$ cat src/rtl/pc_sequencer.sv
// pc_sequencer: registered program-counter sequencer for instruction fetch.
// The next PC comes from increment, PC-relative branch, absolute call or
// return. Return addresses live in a small circular LIFO. When the LIFO is
// full, a further call overwrites the oldest entry. Misuse of the stack
// raises sticky overflow/underflow flags.
module pc_sequencer #(
  parameter int ADDR_W   = 6,
  parameter int DEPTH    = 4,
  parameter int RESET_PC = 0
) (
  input  logic                    clk,
  input  logic                    rst_n,
  input  logic                    stall,
  input  logic                    ret_en,
  input  logic                    call_en,
  input  logic [ADDR_W-1:0]       call_target,
  input  logic                    branch_en,
  input  logic [ADDR_W-1:0]       branch_off,
  input  logic                    clr_flags,
  output logic [ADDR_W-1:0]       pc,
  output logic [$clog2(DEPTH):0]  depth,
  output logic                    stk_overflow,
  output logic                    stk_underflow
);

  // Pointer width: DEPTH is a power of two, so the pointer wraps naturally.
  localparam int PTR_W = (DEPTH > 1) ? $clog2(DEPTH) : 1;
  localparam int CNT_W = $clog2(DEPTH) + 1;
  localparam logic [CNT_W-1:0]  FULL_CNT = CNT_W'(DEPTH);
  localparam logic [ADDR_W-1:0] PC_INIT  = ADDR_W'(RESET_PC);

  logic [ADDR_W-1:0] r_pc;
  logic [CNT_W-1:0]  r_depth;
  logic [PTR_W-1:0]  r_wr_ptr;   // slot the next push writes; top is r_wr_ptr-1
  logic              r_ovf;
  logic              r_unf;
  logic [ADDR_W-1:0] r_stack [DEPTH];

  logic [ADDR_W-1:0] w_pc_inc;
  logic [ADDR_W-1:0] w_pc_next;
  logic [CNT_W-1:0]  w_depth_next;
  logic [PTR_W-1:0]  w_ptr_next;
  logic [PTR_W-1:0]  w_top_ptr;
  logic              w_push;
  logic              w_ovf_set;
  logic              w_unf_set;

  // Next-state selection: stall > ret > call > branch > increment.
  always_comb begin
    w_pc_inc     = r_pc + ADDR_W'(1);
    w_top_ptr    = r_wr_ptr - PTR_W'(1);
    w_pc_next    = r_pc;
    w_depth_next = r_depth;
    w_ptr_next   = r_wr_ptr;
    w_push       = 1'b0;
    w_ovf_set    = 1'b0;
    w_unf_set    = 1'b0;
    if (!stall) begin
      if (ret_en) begin
        if (r_depth != '0) begin
          w_pc_next    = r_stack[w_top_ptr];
          w_depth_next = r_depth - CNT_W'(1);
          w_ptr_next   = w_top_ptr;
        end else begin
          // Empty-stack return: flag it and fall through to the next address.
          w_unf_set = 1'b1;
          w_pc_next = w_pc_inc;
        end
      end else if (call_en) begin
        // A full stack still accepts the push. The circular write overwrites
        // the oldest entry, so depth saturates at DEPTH.
        w_push     = 1'b1;
        w_pc_next  = call_target;
        w_ptr_next = r_wr_ptr + PTR_W'(1);
        if (r_depth == FULL_CNT) begin
          w_ovf_set = 1'b1;
        end else begin
          w_depth_next = r_depth + CNT_W'(1);
        end
      end else if (branch_en) begin
        w_pc_next = r_pc + branch_off;
      end else begin
        w_pc_next = w_pc_inc;
      end
    end
  end

  // PC, depth, pointer and sticky flags; reset discards all stack state.
  always_ff @(posedge clk) begin
    if (!rst_n) begin
      r_pc     <= PC_INIT;
      r_depth  <= '0;
      r_wr_ptr <= '0;
      r_ovf    <= 1'b0;
      r_unf    <= 1'b0;
    end else begin
      r_pc     <= w_pc_next;
      r_depth  <= w_depth_next;
      r_wr_ptr <= w_ptr_next;
      // A new error in the same cycle as a clear request leaves the flag set.
      r_ovf    <= (r_ovf & ~clr_flags) | w_ovf_set;
      r_unf    <= (r_unf & ~clr_flags) | w_unf_set;
    end
  end

  // Return-address storage; contents need no reset because depth gates reads.
  always_ff @(posedge clk) begin
    if (rst_n && w_push) begin
      r_stack[r_wr_ptr] <= w_pc_inc;
    end
  end

  assign pc            = r_pc;
  assign depth         = r_depth;
  assign stk_overflow  = r_ovf;
  assign stk_underflow = r_unf;

endmodule

$ cat config.mk
export PLATFORM = ihp-sg13g2
export DESIGN_NAME = pc_sequencer
export DESIGN_NICKNAME = d
export VERILOG_FILES = /design/src/rtl/pc_sequencer.sv
export SDC_FILE = /design/constraint.sdc
export NUM_CORES = 1
export LEC_CHECK = 0
export ABC_CLOCK_PERIOD_IN_PS = 1300
export BUFFER_PORTS_ARGS = -buffer_cell sg13g2_buf_2
export CORE_ASPECT_RATIO = 1.75
export CORE_MARGIN = 18
export CORE_UTILIZATION = 55
export CTS_BUF_LIST = sg13g2_buf_8
export DETAILED_ROUTE_END_ITERATION = 6
export PLACE_DENSITY_LB_ADDON = 0.15
export SLEW_MARGIN = 20
export SYNTH_ARGS = -nofsm -noshare
export SYNTH_HDL_FRONTEND = slang
export SYNTH_SLANG_ARGS = --single-unit
$ cat constraint.sdc
create_clock -name clk -period 1.3 [get_ports clk]
set_input_delay 0.26 -clock clk [delete_from_list [all_inputs] [get_ports clk]]
set_output_delay 0.26 -clock clk [all_outputs]
set_load 0.02 [all_outputs]
Word level (Yosys, flattened, before mapping):

Memories as Yosys holds them, arrays and structs flattened.
Index checks and enable logic that the tools add are counted.

* add/subtract/negate cells: 6
* equality and inequality tests: 3
* mux-type cells: 23
* bitwise gates (word level): 6
* reductions and logical operators: 5

Operators by type and width (count)
* 6-bit 2-to-1 mux: 4
* 1-bit 2-to-1 mux: 12
* 3-bit 2-to-1 mux: 4
* 6-bit by 1-bit adder with 6-bit output (second input constant): 1
* 6-bit adder: 1
* 2-bit 2-to-1 mux: 3
* 4-bit AND reduction: 1
* 3-bit by 1-bit adder with 3-bit output (second input constant): 1
* 3-bit equality test (second input constant): 1
* 3-bit AND reduction: 1
* 3-bit nonzero test: 1
* 3-bit by 1-bit subtractor with 3-bit output (second input constant): 1
* 2-bit by 1-bit adder with 2-bit output (second input constant): 1
* 1-bit bitwise AND: 2
* 2-bit by 1-bit != test with 1-bit output (second input constant): 1
* 2-bit != test (second input constant): 1
* 1-bit NOT: 2
* 1-bit bitwise OR: 2
* 2-bit nonzero test: 1
* 2-bit by 1-bit subtractor with 2-bit output (second input constant): 1
* 1-bit logical AND: 1

* register bits: 13
* bits in writable memories: 24
* input bits: 19
* output and inout port bits: 11
* word-level logic and storage cells: 49
* memories kept: 1

Memory list
* r_stack: words 4, width 6, read ports 1, clocked after Yosys merged registers in 0, wr ports 1, line 37 `logic [ADDR_W-1:0] r_stack [DEPTH];`

Depth between registers and ports, before layout:

Gate-level depths: netlist of the first run.

* depth after elaboration: 6
* mapped depth: 6
* mapped depth without buffers: 5

Least setup slack after synthesis of the first run:

No wires, ideal clock.

* path type: input to register
* from: input port ret_en
* to: memory r_stack[0][3]
* setup time: 0.123 ns
* arrival: 0.953 ns
* data required time: 1.177 ns
* path slack: 0.225 ns
* stages on the path: 5
* path buffers: 1
* cell sequence: buf_16 -> nor4_2 -> inv_2 -> nor3_2 -> mux2_1

* cells in the longest elaborated chain, start to end: 5

RTL lines
* from (decl): line 14 `input logic ret_en,`
* 1-bit 2-to-1 mux: line 59 `if (ret_en) begin`
* 1-bit 2-to-1 mux: line 58 `if (!stall) begin`
* 1-bit logical AND: line 108 `if (rst_n && w_push) begin`
* 1-bit 2-to-1 mux: line 108
* 1-bit 2-to-1 mux (not written as such): line 109 `r_stack[r_wr_ptr] <= w_pc_inc;`
* to (decl): line 37

No other way between the ends.

Worst setup path in the final report of the first run:

* from: register r_depth[1], in the netlist depth[1]
* to: register r_pc[0], in the netlist pc[0]

* cells in the longest elaborated chain, start to end: 3

RTL lines
* from (decl): line 33 `logic [CNT_W-1:0] r_depth;`
* from (signal assigned): line 98 `r_depth <= w_depth_next;`
* 3-bit nonzero test: line 60 `if (r_depth != '0) begin`
* 6-bit 2-to-1 mux: line 60
* 6-bit 2-to-1 mux: line 59
* to (signal assigned): line 97 `r_pc <= w_pc_next;`
* to (decl): line 32 `logic [ADDR_W-1:0] r_pc;`

No other way between the ends.
A chain may end at the register's enable or synchronous reset.

==> results of run 1 <==
worst max-delay path, stage by stage (launching register included):
cell      delay, ns
dfrbpq_1       0.22
nor3_1         0.24
nand2_2        0.14
nand2_1        0.13
o21ai_1        0.10
a221oi_1       0.20
power by group through the flow:
stage,sequential (mW),combinational (mW),clock (mW)
after floorplan,1.84,0.338,0
final,1.84,0.444,0.822
after detailed placement,1.85,0.438,0
after global routing,1.85,0.491,0.883
after global placement,1.85,0.433,0
after CTS,1.84,0.442,0.838
state kept, by name, summed over array words and instances, names as in the netlist:
register and count:
depth 3, pc 6, r_stack 24, r_wr_ptr 2, stk_overflow 1, stk_underflow 1
area by class of cell:
cell class / count / area, µm²
tie: 37 / 269
clock inverter: 3 / 16.3
clock buffer: 9 / 212
multi-input combinational: 152 / 1930
fill: 364 / 2300
sequential: 37 / 1810
inverter: 9 / 56.2
timing repair buffer: 47 / 403
timing repair:
action,in CTS,in global routing
resized for setup,0,1
setup buffers,0,1
endpoints found under the setup margin,0,2
metal layers:
| layer | up-vias | GRT usage [%] | wire [µm] |
|---|---|---|---|
| Metal5 | - | 0 | 0 |
| Metal4 | 0 | 0.0319 | 158 |
| Metal3 | 23 | 9.00 | 2510 |
| Metal2 | 746 | 20.6 | 4150 |
| Metal1 | 921 | - | - |
worst min-delay path by stage:
stage / startpoint / to / slack (ns)
after floorplan: r_stack[1][0] / r_stack[1][0] / 0.26
after global placement: r_stack[3][0] / r_stack[3][0] / 0.28
after detailed placement: r_stack[3][0] / r_stack[3][0] / 0.29
after CTS: clr_flags / stk_overflow / 0.29
after global routing: clr_flags / stk_overflow / 0.29
final: r_stack[1][0] / r_stack[1][0] / 0.29
kinds of logic (layout without fill, tap and decap cells):
| logic type | count (synthesis) | count (layout) | synth area share, % |
|---|---|---|---|
| and+or+nand+nor | 62 | 62 | 14.1 |
| other | 1 | 37 | 0.183 |
| xor gates and xnor gates | 18 | 18 | 6.59 |
| buffers and inverters | 19 | 68 | 5.63 |
| muxes | 28 | 28 | 15.8 |
| DFF | 37 | 37 | 45.7 |
| AOI/OAI and AO/OA | 44 | 44 | 11.9 |
cell usage after synthesis, types with 6 or more instances:
cell,number,area (µm²)
a221oi_1,8,116
nor2_1,13,94.3
xnor2_1,11,160
nand3_1,9,81.6
nand2_1,14,102
nand2b_1,6,54.4
o21ai_1,18,163
dfrbpq_1,37,1810
inv_1,7,38.1
xor2_1,7,102
a21o_1,6,76.2
mux4_1,6,229
mux2_1,22,399
a21oi_1,8,72.6
per-stage QoR:
stage / cell area (µm²) / utilization, % / setup WS (ns) / std cells / hold slack, ns
after detailed placement: 4450 / 63.6 / 0.0830 / 281 / 0.287
after floorplan: 4230 / - / 0.225 / 245 / 0.262
after global routing: 4690 / 67.1 / 0.00707 / 294 / 0.294
after CTS: 4680 / 66.9 / 0.0782 / 293 / 0.292
after global placement: 4450 / 63.6 / 0.0931 / 281 / 0.276
final: 4690 / 67.1 / 0.107 / 294 / 0.288
==> metrics, run 1 <==
Seq cells post-synth 37; critical path class reg -> reg; n_taps 0; die height ~150 µm; site row count 29; Peak VDD IR between 0.015 and 0.02 V; total grt overflow 0; final antenna-violating net count 0; # setup viols final 0; first-pass GRT wire length roughly 11000 µm; wire per inst ~23 µm; sequential fraction of the synthesis area a little under half; Setup TNS Final 0 ns; share of layout cells above drive strength 1 between 15 and 20%; dpl hpwl around 5600 µm; full die area roughly 15000 µm²; clock latency on the worst-skew pair 0.17 ns; Initial Utilization around 57%; library cells used by synthesis 32; Net Switching approximately 600 µW; crit share post-route approximately nine tenths; unrepaired setup endpoints after global routing no; crit path launch type flip-flop; Pins Over Slew Limit 0; CP endpoint kind flip-flop; P&R area growth vs syn 18.4%; register-to-register setup slack ~0.11 ns; Buffers on Ports 29; Switching Fraction 19.3%; CTS Hold Bufs 0; total core area around 7000 µm²; total of warnings raised by yosys 1; # nets final between 300 and 400; post-synthesis cell count around 210; final hold vios 0; drt drc 0; CTS Sinks 37; Worst Path Required 1.30 ns; Slew HR about nine tenths; status finished clean; Worst Path Max Fanout 5; CTS Buf Count 9; CTS clk-pin slew, worst paths roughly 0.03 ns; Diodes inserted 0; Fmax achieved ~840 MHz; R2R Path End pc[0]; initial antenna violation count 0; first-pass detailed-route iteration total 4; combinational power share between 10% and 20%; Post-synth top flop dfrbpq_1; critical path endpoint pc[0]; Die W approximately 100 µm; Final Wtd Congestion between 0.4 and 0.5; clock power share around a quarter; Min-Delay Path Class reg -> reg; syn avg cell area 19.0 µm²; Root Buffer buf_8; signal arrival time at the worst endpoint 1.19 ns; Int Power 2.51 mW; Pwr per Cell Area approximately 660 nW/µm²; Tmin final approximately 1.2 ns; hold depth 2; commonest non-fill, non-tap cells in the layout 37 x dfrbpq_1, 37 x tiehi, 34 x buf_2, 22 x mux2_1, 18 x o21ai_1; MaxCap Viol Count 0; max-fanout violation count 0; vias in the first global route 1741; Routed WL slightly below 7000 µm; clk buf depth 2; vias post-DR 1690; Post-Syn Area 3960 µm²; clk_skew roughly 0.0025 ns; PnR Total Power roughly 3.1 mW; slew at the pin closest to its max-slew limit between 0.2 and 0.3 ns; Reg power frac between 50 and 60%; initial DRC count 129; Leakage ~170 nW; worst r2r src depth[1]; Worst Reg-to-Reg Cells 5; num ports 30; largest net degree at the start of global routing 9; crit path from depth[1]; GRT Overall Usage between 7 and 8%; H-tree depth 3; CTS tree built; vias per cell approximately 5.7
(Power assumes the default switching activity.)
==> run 2: changes to the inputs <==
Settings changed: CELL_PAD_IN_SITES_DETAIL_PLACEMENT from default to 0, CELL_PAD_IN_SITES_GLOBAL_PLACEMENT from default to 1, CORE_UTILIZATION 55 to 49.
==> metrics, run 2 (synthesis gave the netlist of run 1 again) <==
signal arrival time at the worst endpoint 1.21 ns (+0.02 ns); Setup TNS Final 0 ns (unchanged); GRT Overall Usage 6.66% (-0.45 points); # setup viols final 0 (unchanged); wl on Metal2 4070 µm (-2.1%); dpl ws 0.0890 ns (+0.00597 ns); register-to-register setup slack 0.14 ns (+0.04 ns); crit path from pc[1]; Metal4 wire len 253 µm (+60%); Pins Over Slew Limit 0 (unchanged); CTS Sinks 37 (unchanged); initial DRC count 148 (+15%); clock latency on the worst-skew pair 0.17 ns (about the same); dpl hpwl 5620 µm (+1.1%); WHS Endpoint r_stack[3][0]; crit share post-route 89.0% (-2.7 points); first-pass detailed-route iteration total 4 (unchanged); hold depth 2 (unchanged); final antenna-violating net count 0 (unchanged); wire per inst 23.8 µm (+2.5%); P&R area growth vs syn 18.9%; Die W 104 µm (+3.8%); die height 155 µm (+4.5%); crit path launch type flip-flop; vias post-DR 1687 (-0.18%); CTS clk-pin slew, worst paths 0.03 ns (about the same); Diodes inserted 0 (unchanged); CTS Hold Bufs 0 (unchanged); min setup slack post-route 0.142 ns (+0.0353 ns); Top reg by flops r_stack; fill cell count 438 (+20%); max-fanout violation count 0 (unchanged); Root Buffer buf_8; CP endpoint kind flip-flop; n_taps 0 (unchanged); critical path class reg -> reg; Metal2 usage 18.9% (-1.7 points); drt drc 0 (unchanged); Initial Utilization 50.0% (-6.7 points); first-pass GRT wire length 11400 µm (+1.7%); slew at the pin closest to its max-slew limit 0.243 ns (-0.0514 ns); Metal3 Use GR 8.94% (-0.057 points); busiest grt layer Metal2; CTS Buf Count 9 (unchanged); Tmin final 1.16 ns (-0.0353 ns); Min-Delay Path Class reg -> reg; Metal3 wire len 2700 µm (+7.5%); Pwr per Cell Area 659 nW/µm² (-0.31%); vias per cell 5.72 (-0.52%); Buffers on Ports 29 (unchanged); Worst Reg-to-Reg Cells 5 (unchanged); critical hold path startpoint r_stack[3][0]; worst r2r src pc[1]; total core area 7930 µm² (+13%); Peak VDD IR 0.0107 V (-38%); initial antenna violation count 0 (unchanged); max reg flops 24 (unchanged); final hold vios 0 (unchanged); Worst Path Required 1.35 ns (+0.05 ns); num ports 30 (unchanged); clk buf depth 2 (unchanged); largest net degree at the start of global routing 9 (unchanged); CTS tree built; Worst Path Max Fanout 7 (+2); Leakage 222 nW (+34%); Fmax achieved 864 MHz (+3.1%); status finished clean; vias in the first global route 1758 (+0.98%); total grt overflow 0 (unchanged); commonest non-fill, non-tap cells in the layout 37 x dfrbpq_1, 37 x tiehi, 33 x buf_2, 22 x mux2_1, 18 x o21ai_1; H-tree depth 3 (unchanged); share of layout cells above drive strength 1 16.6% (-0.40 points); site row count 31 (+6.9%); clk_skew 0.00210 ns (-0.000351 ns); FF/Latch Area 1810 µm² (unchanged); unrepaired setup endpoints after global routing no; Slew HR 90.3% (+2.0 points); GR Util Metal4 0.121% (+0.089 points); MaxCap Viol Count 0 (unchanged); full die area 16100 µm² (+8.5%); R2R Path End pc[4]; cts repair resizes 0 (unchanged); Routed WL 7020 µm (+2.9%); area occupied by multi-input gates 1920 µm² (-0.19%); # nets final 313 (+0.32%); Final Wtd Congestion 0.436 (unchanged)
-- run 2: worst max-delay path, cell delays in order, from the launching register on --
cell,delay (ns)
dfrbpq_1,0.26
nand4_1,0.26
xnor2_1,0.27
nand2b_1,0.10
a21o_1,0.12
nand3_1,0.03
-- run 2: what timing repair did --
action / CTS / global route
setup buffers: 0 / 2
hold endpoints to repair: 0 / 0
endpoints found under the setup margin: 0 / 1
-- run 2: stage by stage --
stage          hold slack (ns)  util, %  cells  total power, mW  instance area, µm²
4_1_cts                  0.289     59.2    293             3.12                4700
6_report                 0.284     59.4    295             3.11                4710
3_5_place_dp             0.282     56.3    281             2.29                4470
3_3_place_gp             0.276     56.3    281             2.29                4470
5_1_grt                  0.298     59.4    295             3.24                4710
2_1_floorplan            0.262        -    245             2.17                4230
-- run 2: how the worst max path moves through the flow --
stage	cells after the start	end	slack (ns)
after floorplan	5	r_stack[0][3]	0.22
after global placement	6	pc[5]	0.09
after detailed placement	6	pc[3]	0.09
after CTS	5	pc[3]	0.11
after global routing	5	pc[4]	0.04
final	5	pc[4]	0.14
-- run 2: power breakdown --
part | switching (mW) | internal (mW)
registers | 0.0744 | 1.76
logic | 0.211 | 0.233
clock network | 0.312 | 0.514
total | 0.598 | 2.51
-- run 2: area by class of cell --
| type | count | share of cell area, % |
|---|---|---|
| clock buffer | 9 | 4.51 |
| inverter | 9 | 1.19 |
| tie | 37 | 5.70 |
| sequential | 37 | 38.5 |
| timing repair buffer | 48 | 9.01 |
| clock inverter | 3 | 0.347 |
| multi-input combinational | 152 | 40.8 |
-- run 2: per-layer routing --
metal	part of all wire, %	vias to the layer above
Metal1	-	920
Metal2	58	738
Metal3	38	29
Metal5	0	-
Metal4	3.6	0
==> run 3: changes to the inputs <==
Settings changed: CORE_ASPECT_RATIO 1.75 to 0.75, CORE_MARGIN 18 to 17.
==> metrics, run 3 (synthesis gave the netlist of run 1 again) <==
status finished clean; Final Wtd Congestion 0.484 (+11%); clk_skew 0.00161 ns (-0.000492 ns); PnR Total Power 3.09 mW (-0.41%); site row count 20 (-35%); Leakage 217 nW (-1.9%); max-fanout violation count 0 (unchanged); crit share post-route 87.4% (-1.7 points); Slew HR 87.5% (-2.8 points); final non-filler cell area 4740 µm² (+0.69%); Initial Utilization 50.8% (+0.83 points); Setup TNS Final 0 ns (unchanged); vias per cell 5.63 (-1.6%); n_taps 0 (unchanged); slew at the pin closest to its max-slew limit 0.312 ns (+0.0697 ns); P&R area growth vs syn 19.7%; vias in the first global route 1779 (+1.2%); Root Buffer buf_8; Top reg by flops r_stack; Post-DP Area 4500 µm² (+0.73%); CTS Buf Count 9 (unchanged); MaxCap Viol Count 0 (unchanged); Worst Path Required 1.35 ns (about the same); GRT Overall Usage 6.41% (-0.24 points); # nets final 316 (+0.96%); share of layout cells above drive strength 1 16.4% (-0.17 points); Peak VDD IR 0.00633 V (-41%); Worst Path Max Fanout 5 (-2); CP max stage cell dfrbpq_1; critical path class reg -> reg; Die W 138 µm (+33%); largest net degree at the start of global routing 9 (unchanged); cts repair resizes 0 (unchanged); final antenna-violating net count 0 (unchanged); CTS Sinks 37 (unchanged); CTS tree built; Tmin final 1.14 ns (-0.0218 ns); Min-Delay Path Class in -> reg; vias post-DR 1677 (-0.59%); crit path launch type flip-flop; ordered cell list for the critical path buf_1 -> nand3_1 -> xnor2_1 -> a221oi_1 -> a21oi_1; clock latency on the worst-skew pair 0.17 ns (about the same); drt drc 0 (unchanged); clk buf depth 2 (unchanged); Pwr per Cell Area 652 nW/µm² (-1.1%); full die area 15400 µm² (-4.3%); final hold vios 0 (unchanged); Buffers on Ports 29 (unchanged); Fmax achieved 880 MHz (+1.9%); wire per inst 23.2 µm (-2.5%); die height 112 µm (-28%); CP endpoint kind flip-flop; initial DRC count 101 (-32%); signal arrival time at the worst endpoint 1.18 ns (-0.03 ns); delay of the slowest critical-path stage 0.23 ns (-0.04 ns); unrepaired setup endpoints after global routing no; first-pass GRT wire length 10900 µm (-4.5%); # setup viols final 0 (unchanged); dpl hpwl 5420 µm (-3.5%); commonest non-fill, non-tap cells in the layout 37 x dfrbpq_1, 37 x tiehi, 31 x buf_2, 22 x mux2_1, 18 x o21ai_1; num ports 30 (unchanged); H-tree depth 3 (unchanged); total grt overflow 0 (unchanged); fin util 60.8% (+1.4 points); Diodes inserted 0 (unchanged); initial antenna violation count 0 (unchanged); Pins Over Slew Limit 0 (unchanged); max reg flops 24 (unchanged); Routed WL 6910 µm (-1.5%); first-pass detailed-route iteration total 4 (unchanged); CTS clk-pin slew, worst paths 0.03 ns (about the same); total core area 7800 µm² (-1.6%)
[run 3: cell count changes in the layout (fill, tap and decap cells not counted)]
cell / previous run / this run
buf_4: 0 / 2
buf_2: 33 / 31
buf_1: 14 / 17
[run 3: path summary, 6_finish.rpt]
check                start             to  slack, ns  cells after the start
max                  pc[1]          pc[3]       0.16                      5
min                  rst_n       depth[2]       0.28                      3
max reg2reg          pc[1]          pc[3]       0.16                      5
min reg2reg  r_stack[3][0]  r_stack[3][0]       0.29                      2
[run 3: critical path: cells and delay by family (launching register included)]
family,cells,cell delay (ns)
AO/OA/AOI/OAI,2,0.32
flip-flops,1,0.23
XOR/XNOR,1,0.20
buffers and inverters,1,0.15
AND/OR/NAND/NOR,1,0.11
[run 3: power breakdown]
group | switching [mW] | total (mW) | internal [mW]
Sequential | 0.0811 | 1.84 | 1.76
Combinational | 0.208 | 0.439 | 0.232
Clock | 0.298 | 0.812 | 0.514
Total | 0.587 | 3.09 | 2.51
[run 3: metal layers]
metal	up-vias	GRT usage, %	wire (µm)
Metal5	-	0	0
Metal4	0	0	89
Metal3	20	10.5	3270
Metal2	735	15.9	3550
Metal1	922	-	-
[run 3: stage by stage]
step	setup slack [ns]	cells	hold WS [ns]
2_1_floorplan	0.225	245	0.262
3_3_place_gp	0.0826	285	0.276
3_5_place_dp	0.0846	285	0.278
4_1_cts	0.0993	297	0.279
5_1_grt	0.0951	298	0.282
6_report	0.164	298	0.282
[run 3: layout make-up]
| type | instances | area [µm²] |
|---|---|---|
| clock buffers | 9 | 212 |
| flip-flops and latches | 37 | 1810 |
| repair buffers | 51 | 457 |
| clock inverters | 3 | 16.3 |
| fillers | 416 | 3060 |
| inverters | 9 | 56.2 |
| multi-input cells | 152 | 1920 |
| tie cells | 37 | 269 |
[run 3: repair_timing]
item,4_1_cts,5_1_grt
hold buffers,0,0
endpoints found under the setup margin,0,4
setup buffers,0,1
endpoints found under the hold margin,0,0
